[src/rtl/axis_extremum_tracker.sv]
// Per-channel windowed min/max tracker on an AXI-Stream input, producing shrunk hysteresis
// thresholds and a done pulse per window. Optional smoothing of outputs via EF_SMOOTH_EN.
module axis_extremum_tracker #(
  parameter int unsigned CHANNEL_WIDTH = 16,
  parameter int unsigned CHANNELS      = 2,
  parameter int unsigned COUNT_WIDTH   = 5
) (
  input  logic                              aclk,
  input  logic                              aresetn,
  input  logic                              EF_enable,
  input  logic [COUNT_WIDTH-1:0]            EF_log_count,
  input  logic [2:0]                        EF_shift,
`ifdef EF_SMOOTH_EN
  input  logic [2:0]                        EF_alpha,
`endif
  output logic [CHANNELS*CHANNEL_WIDTH-1:0] EF_lower_threshold,
  output logic [CHANNELS*CHANNEL_WIDTH-1:0] EF_upper_threshold,
  output logic                              EF_done,
  input  logic                              S_AXIS_tvalid,
  input  logic [CHANNELS*CHANNEL_WIDTH-1:0] S_AXIS_tdata,
  output logic                              S_AXIS_tready
);

  localparam int unsigned W = CHANNEL_WIDTH;
  localparam logic [W-1:0] PosMax = {1'b0, {(W-1){1'b1}}};
  localparam logic [W-1:0] NegMax = {1'b1, {(W-1){1'b0}}};

  typedef enum logic [1:0] {StIdle, StMeasure, StUpdate} state_e;

  state_e      state_q;
  logic [31:0] count_q;
  logic [4:0]  log_q;
  logic        done_q;
  logic [W-1:0] min_q   [CHANNELS];
  logic [W-1:0] max_q   [CHANNELS];
  logic [W-1:0] lower_q [CHANNELS];
  logic [W-1:0] upper_q [CHANNELS];
  logic [W-1:0] lower_new [CHANNELS];
  logic [W-1:0] upper_new [CHANNELS];
`ifdef EF_SMOOTH_EN
  logic        first_q;
`endif

  logic        beat;
  logic        last_beat;
  logic [31:0] log_ext;
  logic [4:0]  log_sat;

  assign S_AXIS_tready = (state_q == StMeasure) && EF_enable;
  assign beat          = S_AXIS_tvalid && S_AXIS_tready;
  assign last_beat     = (count_q == ((32'd1 << log_q) - 32'd1));
  assign log_ext       = 32'(EF_log_count);
  assign log_sat       = (log_ext > 32'd31) ? 5'd31 : log_ext[4:0];
  assign EF_done       = done_q;

  // c + ((ext - c) >>> sh) with c the window centre, all in W+1 bits.
  function automatic logic [W-1:0] shrink(input logic [W-1:0] mn, input logic [W-1:0] mx,
                                          input logic [W-1:0] ext, input logic [2:0] sh);
    logic signed [W:0] wmn, wmx, wex, c;
    wmn = {mn[W-1], mn};
    wmx = {mx[W-1], mx};
    wex = {ext[W-1], ext};
    c   = (wmn + wmx) >>> 1;
    return W'(c + ((wex - c) >>> sh));
  endfunction

`ifdef EF_SMOOTH_EN
  function automatic logic [W-1:0] blend(input logic [W-1:0] old, input logic [W-1:0] nw,
                                         input logic [2:0] alpha);
    logic signed [W:0] wo, wn;
    wo = {old[W-1], old};
    wn = {nw[W-1], nw};
    return W'(wo + ((wn - wo) >>> alpha));
  endfunction
`endif

  always_comb begin
    for (int ch = 0; ch < int'(CHANNELS); ch++) begin
      lower_new[ch] = shrink(min_q[ch], max_q[ch], min_q[ch], EF_shift);
      upper_new[ch] = shrink(min_q[ch], max_q[ch], max_q[ch], EF_shift);
`ifdef EF_SMOOTH_EN
      if (!first_q) begin
        lower_new[ch] = blend(lower_q[ch], lower_new[ch], EF_alpha);
        upper_new[ch] = blend(upper_q[ch], upper_new[ch], EF_alpha);
      end
`endif
      EF_lower_threshold[ch*W +: W] = lower_q[ch];
      EF_upper_threshold[ch*W +: W] = upper_q[ch];
    end
  end

  always_ff @(posedge aclk or negedge aresetn) begin
    if (!aresetn) begin
      state_q <= StIdle;
      count_q <= '0;
      log_q   <= '0;
      done_q  <= 1'b0;
`ifdef EF_SMOOTH_EN
      first_q <= 1'b1;
`endif
      for (int ch = 0; ch < int'(CHANNELS); ch++) begin
        min_q[ch]   <= PosMax;
        max_q[ch]   <= NegMax;
        lower_q[ch] <= PosMax;
        upper_q[ch] <= NegMax;
      end
    end else begin
      done_q <= 1'b0;
      if (!EF_enable) begin
        // Partial window is dropped; thresholds hold their last value.
        state_q <= StIdle;
        count_q <= '0;
`ifdef EF_SMOOTH_EN
        first_q <= 1'b1;
`endif
        for (int ch = 0; ch < int'(CHANNELS); ch++) begin
          min_q[ch] <= PosMax;
          max_q[ch] <= NegMax;
        end
      end else begin
        unique case (state_q)
          StIdle: begin
            count_q <= '0;
            log_q   <= log_sat;
            state_q <= StMeasure;
            for (int ch = 0; ch < int'(CHANNELS); ch++) begin
              min_q[ch] <= PosMax;
              max_q[ch] <= NegMax;
            end
          end
          StMeasure: begin
            if (beat) begin
              for (int ch = 0; ch < int'(CHANNELS); ch++) begin
                if ($signed(S_AXIS_tdata[ch*W +: W]) < $signed(min_q[ch])) begin
                  min_q[ch] <= S_AXIS_tdata[ch*W +: W];
                end
                if ($signed(S_AXIS_tdata[ch*W +: W]) > $signed(max_q[ch])) begin
                  max_q[ch] <= S_AXIS_tdata[ch*W +: W];
                end
              end
              count_q <= count_q + 32'd1;
              if (last_beat) state_q <= StUpdate;
            end
          end
          StUpdate: begin
            done_q  <= 1'b1;
            count_q <= '0;
            log_q   <= log_sat;
            state_q <= StMeasure;
`ifdef EF_SMOOTH_EN
            first_q <= 1'b0;
`endif
            for (int ch = 0; ch < int'(CHANNELS); ch++) begin
              lower_q[ch] <= lower_new[ch];
              upper_q[ch] <= upper_new[ch];
              min_q[ch]   <= PosMax;
              max_q[ch]   <= NegMax;
            end
          end
          default: state_q <= StIdle;
        endcase
      end
    end
  end

endmodule

[config.mk]
export PLATFORM = asap7
export DESIGN_NAME = axis_extremum_tracker
export DESIGN_NICKNAME = d
export VERILOG_FILES = /design/src/rtl/axis_extremum_tracker.sv
export SDC_FILE = /design/constraint.sdc
export NUM_CORES = 1
export LEC_CHECK = 0
export BUFFER_PORTS_ARGS = -buffer_cell BUFx4_ASAP7_75t_R
export CAP_MARGIN = 5
export CELL_PAD_IN_SITES_DETAIL_PLACEMENT = 0
export CELL_PAD_IN_SITES_GLOBAL_PLACEMENT = 1
export CORE_MARGIN = 1.2
export CORE_UTILIZATION = 45
export CORNER = WC
export CTS_CLUSTER_SIZE = 8
export DETAILED_ROUTE_END_ITERATION = 10
export PLACE_DENSITY_LB_ADDON = 0.1
export SLEW_MARGIN = 25
export SYNTH_ARGS = -nofsm -noshare
export SYNTH_HDL_FRONTEND = slang
export SYNTH_SLANG_ARGS = --single-unit
[constraint.sdc]
# times in ps, capacitances in fF
create_clock -name aclk -period 3350 [get_ports aclk]
set_input_delay 0 -clock aclk [delete_from_list [all_inputs] [get_ports aclk]]
set_output_delay 0 -clock aclk [all_outputs]
set_load 2 [all_outputs]
Word level (Yosys, flattened, before mapping). Cells that the tools add are included.

Add/subtract/negate cells: 12. $lt $le $gt $ge: 5. Equality and inequality tests: 10. Shift-type cells: 5. Mux-type cells: 20. Reduce and logical (&&, ||, !) cells: 12.

Operator list (number): two-way mux 32 bit (6); one-hot mux 32 bit (2 select lines) (3); >>> shifter 17 x 3 -> 16 bit (4); subtractor 16 x 16 -> 17 bit (4); adder 16 bit (4); two-way mux 16 bit (4); adder 16 x 16 -> 17 bit (2); adder 32 x 1 -> 32 bit, second input constant (1); == test 32 bit (1); > comparator 16 bit (2); < comparator 16 bit (2); << shifter 1 x 5 -> 32 bit, first input constant (1); subtractor 32 x 1 -> 32 bit, second input constant (1); != test 3 x 2 -> 1 bit, second input constant (5); AND reduction 3 bit (4); AND reduction 2 bit (4); two-way mux 2 bit (3); != test 3 bit, second input constant (2); > comparator 5 bit, second input constant (1); two-way mux 5 bit (1); one-hot mux 2 bit (2 select lines) (1); == test 2 x 1 -> 1 bit, second input constant (1); == test 2 bit, second input constant (1); logical AND 1 bit (2); other kinds (3) (4).

Flip-flop bits (word level): 168. Input bits: 44. Output and inout bits: 66. Logic and storage cells: 76.

Depth between registers and ports, before layout. Gate-level depths: netlist of the first run.

Depth in word-level cells: 7. Gate-level depth with buffers: 33. Depth with buffers taken out: 31.

Worst setup path after synthesis of the first run. OpenSTA, ideal clock, no wires.

Path type: reg-to-reg. Start: reg max_q[17] (netlist bit). End: reg upper_q, in the netlist EF_upper_threshold[14]. Setup time: 34.1 ps. Arrival time: 1611.0 ps. Required time: 3315.9 ps. Path slack: 1704.9 ps. Cell stages (with the launch flop): 33. Path buffers: 1. Clock period less this slack: 1645.1 ps. Cells stage by stage: DFFASRHQNx1 BUFx2 INVx1 FAx1 XNOR2x2 XNOR2x2 INVx1 FAx1 FAx1 INVx1 AND4x1 AO211x2 AO32x1 AOI221x1 OR4x1 AOI211x1 OR3x1 AND3x1 OR2x2 MAJx2 FAx1 NAND2x1 OA21x2 AND2x2 OR4x1 OA31x2 OA211x2 AOI21x1 MAJx2 MAJx2 OA31x2 XOR2x2 OA21x2.

Word-level cells in the longest chain between the ends: 4.

Ends and longest elaborated chain: from (decl) (RTL line 35) `logic [W-1:0] max_q [CHANNELS];`; from (signal, indexed assignment) (RTL line 103) `max_q[ch] <= NegMax;`; from (signal, indexed assignment) (RTL line 118) `max_q[ch] <= NegMax;`; from (signal, indexed assignment) (RTL line 128) `max_q[ch] <= NegMax;`; adder 16 x 16 -> 17 bit (RTL line 63) `c = (wmn + wmx) >>> 1;`; subtractor 16 x 16 -> 17 bit (RTL line 64) `return W'(c + ((wex - c) >>> sh));`; >>> shifter 17 x 3 -> 16 bit (RTL line 64); adder 16 bit (*) (RTL line 64); to (signal, indexed assignment) (RTL line 105) `upper_q[ch] <= NegMax;`; to (signal, indexed assignment) (RTL line 155) `upper_q[ch] <= upper_new[ch];`; to (decl) (RTL line 37) `logic [W-1:0] upper_q [CHANNELS];`.

Every way passes the cells marked *; elsewhere a longest branch is shown, timed or not. A chain may end at the register's enable or synchronous reset.

Final worst setup path of the first run. Ends and elaborated chain as after synthesis.

==> impl_metrics.toml, run 1 <==
[logic_synthesis]
yosysWarnings = 1
synthCells = 3140
synth_common_cells = "NAND2x1 (248), BUFx2 (221), INVx1 (220), AND2x2 (207), AO21x1 (202)"
async_reset_ff_frac = 1.00
ys_top_cells_by_area = "DFFASRHQNx1 (17%), XNOR2x2 (8.4%), NAND2x1 (5.7%)"
seq_area_frac_synth = 0.167
synthFlopType = "DFFASRHQNx1"
synth_most_common_cell = "NAND2x1"
yosysUniqueCellTypes = 44
synth_area_sq_um = 381
syn_avg_cell_area_sq_um = 0.121
ys_seq_elements = 168
yosys.area.top_type_share = 0.167
synth.largest_area_cell = "DFFASRHQNx1"

[critical_path]
crit_family = "adder cells"
critPathArrivalTime_ps = 1890
start_kind = "register"
crit_type = "reg2reg"
crit_top_cell = "FAx1"
crit_fanout = 10
slowest_stage = "DFFASRHQNx1"
cpPeakStageDelay_ps = 142
cp.required_ps = 3446
endpoint_kind = "register"
cp.buffers_inverters = 3

[clock_network]
cts_tree = "built"
cts_sinks = 168
cts.reportedPaths.clkPinSlew_ps = 23
cts_hold_buf = 154
cts-buffers-inserted = 17
clk_latency_ps = 133
post-cts-setup-buffers = 0
clk_path_buf_depth = 2
htree_levels = 4
cts_root_buf = "BUFx8"

[power_and_ir_drop]
p_clk_frac = 0.136
cellInternalPower_mw = 0.220
power.density_nw_per_um2 = 993
power_leakage_nw = 4770
switching_share = 0.455
peakVddDrop_v = 0.000526
power_switching_mw = 0.187
seq_power_share = 0.095
combPwrFrac = 0.769
power_mw = 0.412

[route]
ant_nets = 0
drt-vias-per-instance = 8.81
drt_iter0_markers = 985
wl_per_cell_um = 2.95
wl_um = 10900
first_pass_iters = 4
vias = 32500
drc_errors = 0

[sta]
skew_ps = 20.8
final_max_slew_viol_count = 0
max_freq_ghz = 0.557
setup_viol = 0
fin_crit_sh = 0.536
max-slew-margin-rel = 0.262
final.setup.tns_ps = 0
min_period_ps = 1794
rsz0062_at_grt = "false"
worst_pin_slew_ps = 236
whs_ps = 7.61
hold_viol = 0

[status]
outcome = "completed"

[floorplanning]
coreArea_sq_um = 839
die_area_sq_um = 993
dieWidth_um = 31.5
io_pins = 110
die_h_um = 31.5
placement_rows = 107
initial_core_util = 0.454

[final_layout]
final_nets = 3467
drive_above_1_share = 0.411
fillers = 4494
n_antenna_cell = 0
area.growth.synth_to_final_pct = 8.73

[global_route]
grt_max_degree = 83
grtUsageTotal = 0.127
grt_pass1_wl_um = 16100
grt_pass1_vias = 27600
overflow = 0

[flow_run]
drv_cap = 0

[place]
gp_congestion = 0.620
portBuffers = 109
dp_hpwl_um = 8480

[hold_path]
worst_hold_path_type = "in2reg"
[placed cells by master, fill, tap and decap left out, types with 29 or more instances in the layout]
cell,Yosys,layout
BUFx2,221,177
INVx1,220,216
XNOR2x2,200,200
OA21x2,166,166
OAI21x1,47,47
OR2x2,74,74
AND4x1,102,102
DFFASRHQNx1,168,168
XOR2x2,83,83
AND3x1,142,142
AOI22x1,35,35
AO32x1,70,70
OR3x1,131,131
AOI211x1,39,39
OR4x1,72,72
AOI21x1,68,68
OR5x1,29,29
TIEHIx1,1,168
BUFx4,0,108
NAND2x1,248,248
OA211x2,97,97
OA22x2,34,34
AO21x1,202,202
AO221x1,55,55
AND2x2,207,207
MAJx2,107,107
NOR2x1,85,85
[registers in the layout, indices dropped and copies added (netlist names)]
name                cells
EF_upper_threshold     32
max_q                  32
count_q                32
EF_lower_threshold     32
state_q                 2
log_q                   5
EF_done                 1
min_q                  32
[final cells by class]
type | count | area, sq um | area share
clock buffer | 18 | 5.48 | 0.0132
clock inverter | 14 | 2.33 | 0.00563
inverter | 220 | 9.71 | 0.0234
multi-input combinational | 2520 | 291 | 0.702
sequential | 168 | 63.7 | 0.154
tap | 268 | 7.81 | 0.0188
tie | 168 | 7.35 | 0.0177
timing repair buffer | 308 | 27.3 | 0.0657
[metrics by stage]
step | utilization | worst slack, ps | std cells | cell area, sq um
after floorplan | - | 1705 | 3307 | 389
after global placement | 0.468 | 1609 | 3473 | 392
after detailed placement | 0.468 | 1571 | 3475 | 393
after CTS | 0.491 | 1563 | 3661 | 412
after global routing | 0.494 | 1498 | 3684 | 415
final | 0.494 | 1556 | 3684 | 415
[kinds of logic after synthesis]
group | count (synthesis) | synth area share
flip-flops | 168 | 0.167
AND/OR/NAND/NOR | 1159 | 0.285
XOR/XNOR | 284 | 0.119
AO/OA/AOI/OAI | 950 | 0.311
adder cells (fa/ha/maj) | 127 | 0.0475
buffers and inverters | 451 | 0.0698
other | 1 | 0.000115
[power groups by stage]
stage	clock network, mW	logic [mW]	registers [mW]
global route	0.0588	0.329	0.0393
finish	0.0560	0.317	0.0392
global placement	0	0.309	0.0399
floorplan	0	0.277	0.0361
CTS	0.0568	0.314	0.0392
detailed placement	0	0.311	0.0399
[final timing paths]
path                                                      end                          startpoint  depth (start not counted)  slack [ps]
max                        EF_upper_threshold[14]$_DFFE_PN0P_               max_q[17]$_DFFE_PN0P_                         31        1556
min                                     max_q[31]$_DFFE_PN1P_                    S_AXIS_tdata[15]                          5           8
max reg2reg                EF_upper_threshold[14]$_DFFE_PN0P_               max_q[17]$_DFFE_PN0P_                         31        1556
min reg2reg                EF_upper_threshold[16]$_DFFE_PN0P_  EF_upper_threshold[16]$_DFFE_PN0P_                          1          84
max in group asynchronous                min_q[6]$_DFFE_PN1P_                             aresetn                          8        3086
min in group asynchronous              count_q[0]$_DFFE_PN0P_                             aresetn                          6          11
[worst register-to-register path, delay by kind of cell (launching register included)]
kind,cells,stage delay [ps]
buf+inv,3,142
xor+xnor,3,171
simple gates,8,374
fa+ha+maj,7,511
flops,1,142
compound gates,10,429
[metal layers]
layer	vias to the layer above	GRT usage	wire length [um]
M2	18400	0.328	4540
M6	0	0	0
M3	2110	0.243	5100
M7	-	0	0
M5	0	0.0152	124
M4	125	0.0339	1100
M1	11800	-	-
(Power assumes the default switching activity.)
==> run 2, diff against run 1 <==
--- a/config.mk
+++ b/config.mk
@@ -5,6 +5,7 @@
 export SDC_FILE = /design/constraint.sdc
 export NUM_CORES = 1
 export LEC_CHECK = 0
+export ABC_AREA = 1
 export BUFFER_PORTS_ARGS = -buffer_cell BUFx4_ASAP7_75t_R
 export CAP_MARGIN = 5
 export CELL_PAD_IN_SITES_DETAIL_PLACEMENT = 0
==> constraint.sdc (replaced) <==
# times in ps, capacitances in fF
create_clock -name aclk -period 1654 [get_ports aclk]
set_input_delay 0 -clock aclk [delete_from_list [all_inputs] [get_ports aclk]]
set_output_delay 0 -clock aclk [all_outputs]
set_load 2 [all_outputs]
==> impl_metrics.toml, run 2 <==
[place]
dp_cells = 4002
gp_congestion = 0.593
portBuffers = 109
dp_hpwl_um = 8390

[route]
wirelength_m2_um = 4410
drc_errors = 0
wl_m3_um = 4770
ant_nets = 0
wl_per_cell_um = 2.38
drt-vias-per-instance = 7.41
wl_um = 10000
first_pass_iters = 4
drt_iter0_markers = 581
vias = 31200
wl_m4_um = 732

[final_layout]
instances_no_fill = 4215
layout_common_cells = "INVx1 (517), OAI21x1 (508), AOI21x1 (438), NOR2x1 (395), NAND2x1 (360)"
drive_above_1_share = 0.210
final_nets = 3990
area.growth.synth_to_final_pct = 8.80
final_common_cell = "INVx1"
n_antenna_cell = 0

[sta]
worst_pin_slew_ps = 231
whs_ps = 10.4
final.setup.tns_ps = 0
fin_crit_sh = 0.876
skew_ps = 12.0
setup_viol = 0
rsz0062_at_grt = "false"
max-slew-margin-rel = 0.277
final_max_slew_viol_count = 0
max_freq_ghz = 0.690
hold_viol = 0
min_period_ps = 1449

[clock_network]
cts_root_buf = "BUFx8"
cts-buffers-inserted = 17
clk_path_buf_depth = 2
clk_latency_ps = 123
cts_sinks = 168
post-cts-setup-buffers = 0
cts_hold_buf = 164
htree_levels = 4
cts.reportedPaths.clkPinSlew_ps = 21
cts_tree = "built"

[global_route]
grt_pass1_wl_um = 15600
overflow = 0
grtUsageTotal = 0.116
grt_pass1_vias = 28400
grt_max_degree = 62

[critical_path]
slowest_stage = "DFFASRHQNx1"
startpoint = "max_q[1]$_DFFE_PN0P_"
critPathArrivalTime_ps = 1531
start_kind = "register"
crit_type = "reg2reg"
crit_fanout = 8
r2r-start = "max_q[1]$_DFFE_PN0P_"
cpPeakStageDelay_ps = 147
endpoint_kind = "register"
cp.required_ps = 1737

[floorplanning]
placement_rows = 110
die_h_um = 32.4
die_area_sq_um = 1050
initial_core_util = 0.455
coreArea_sq_um = 889
io_pins = 110
dieWidth_um = 32.4

[logic_synthesis]
ys_seq_elements = 168
synthCells = 3616
yosysUniqueCellTypes = 49
synth_area_sq_um = 404
seq_area_frac_synth = 0.157
yosys.area.top_type_share = 0.157
yosysWarnings = 1
async_reset_ff_frac = 1.00
syn_avg_cell_area_sq_um = 0.112
synth.largest_area_cell = "DFFASRHQNx1"
ys_top_cells_by_area = "DFFASRHQNx1 (16%), OAI21x1 (15%), AOI21x1 (13%)"
synth_common_cells = "INVx1 (522), OAI21x1 (508), AOI21x1 (438), NOR2x1 (395), NAND2x1 (360)"
synth_most_common_cell = "INVx1"
synthFlopType = "DFFASRHQNx1"

[power_and_ir_drop]
power.density_nw_per_um2 = 2850
peakVddDrop_v = 0.00107
power_leakage_nw = 4480

[hold_path]
worst_hold_path_type = "in2reg"
min-delay-start = "S_AXIS_tdata[20]"

[status]
outcome = "completed"

[flow_run]
drv_cap = 0
-- run 2: cell count changes after synthesis, moves of 112 or more --
cell	change
NOR2x1	+310
NAND2x1	+112
AOI21x1	+370
OAI21x1	+461
INVx1	+302
XNOR2x2	-169
-- run 2: kinds of logic after synthesis --
| family | count (synthesis) | share of synthesized area |
|---|---|---|
| AO/OA/AOI/OAI | 1303 | 0.365 |
| flip-flops | 168 | 0.157 |
| buffers and inverters | 741 | 0.101 |
| adder cells (fa/ha/maj) | 41 | 0.0169 |
| XOR/XNOR | 175 | 0.0696 |
| AND/OR/NAND/NOR | 1187 | 0.290 |
| other | 1 | 0.000108 |
-- run 2: final cells by class --
type | count | area (sq um)
Multi-Input combinational cell | 2706 | 300
Clock buffer | 21 | 5.70
Fill cell | 5016 | 448
Clock inverter | 11 | 1.53
Sequential cell | 168 | 63.7
Tap cell | 276 | 8.05
Tie cell | 168 | 7.35
Timing Repair Buffer | 317 | 29.2
Inverter | 548 | 24.6
-- run 2: worst paths after layout --
| path | to | slack, ps | cells after the start |
|---|---|---|---|
| worst max-delay path | EF_upper_threshold[31]$_DFFE_PN1P_ | 205 | 33 |
| worst min-delay path | min_q[4]$_DFFE_PN1P_ | 10 | 6 |
| worst max register to register | EF_upper_threshold[31]$_DFFE_PN1P_ | 205 | 33 |
| worst min register to register | EF_lower_threshold[0]$_DFFE_PN1P_ | 91 | 1 |
| max in group asynchronous | EF_lower_threshold[13]$_DFFE_PN1P_ | 1489 | 6 |
| min in group asynchronous | min_q[13]$_DFFE_PN1P_ | 13 | 6 |
-- run 2: metrics by stage --
stage / worst slack, ps / cell area [sq um] / utilization / total power, mW
global route: 138 / 440 / 0.495 / 1.32
CTS: 206 / 437 / 0.491 / 1.26
floorplan: 372 / 412 / - / 1.00
detailed placement: 218 / 417 / 0.470 / 1.15
global placement: 251 / 417 / 0.469 / 1.14
finish: 205 / 440 / 0.495 / 1.26
-- run 2: critical path: cells and delay by family (launching register included) --
family | cells | cell delay (ps)
AO/OA/AOI/OAI | 11 | 423
adder cells (fa/ha/maj) | 3 | 230
buffers and inverters | 8 | 231
flip-flops | 1 | 147
AND/OR/NAND/NOR | 11 | 368
-- run 2: power breakdown --
part | total (mW) | internal, mW | switching (mW) | leakage, nW
sequential | 0.141 | 0.112 | 0.0285 | 380
clock | 0.107 | 0.0605 | 0.0461 | 141
combinational | 1.01 | 0.391 | 0.612 | 3960
-- run 2: layer usage --
layer / GRT usage / up-vias / share of wire
M1: - / 12300 / -
M2: 0.304 / 17600 / 0.44
M3: 0.227 / 1315 / 0.48
M4: 0.0210 / 76 / 0.073
M5: 0.0141 / 0 / 0.010
M6: 0 / 0 / 0
M7: 0 / - / 0
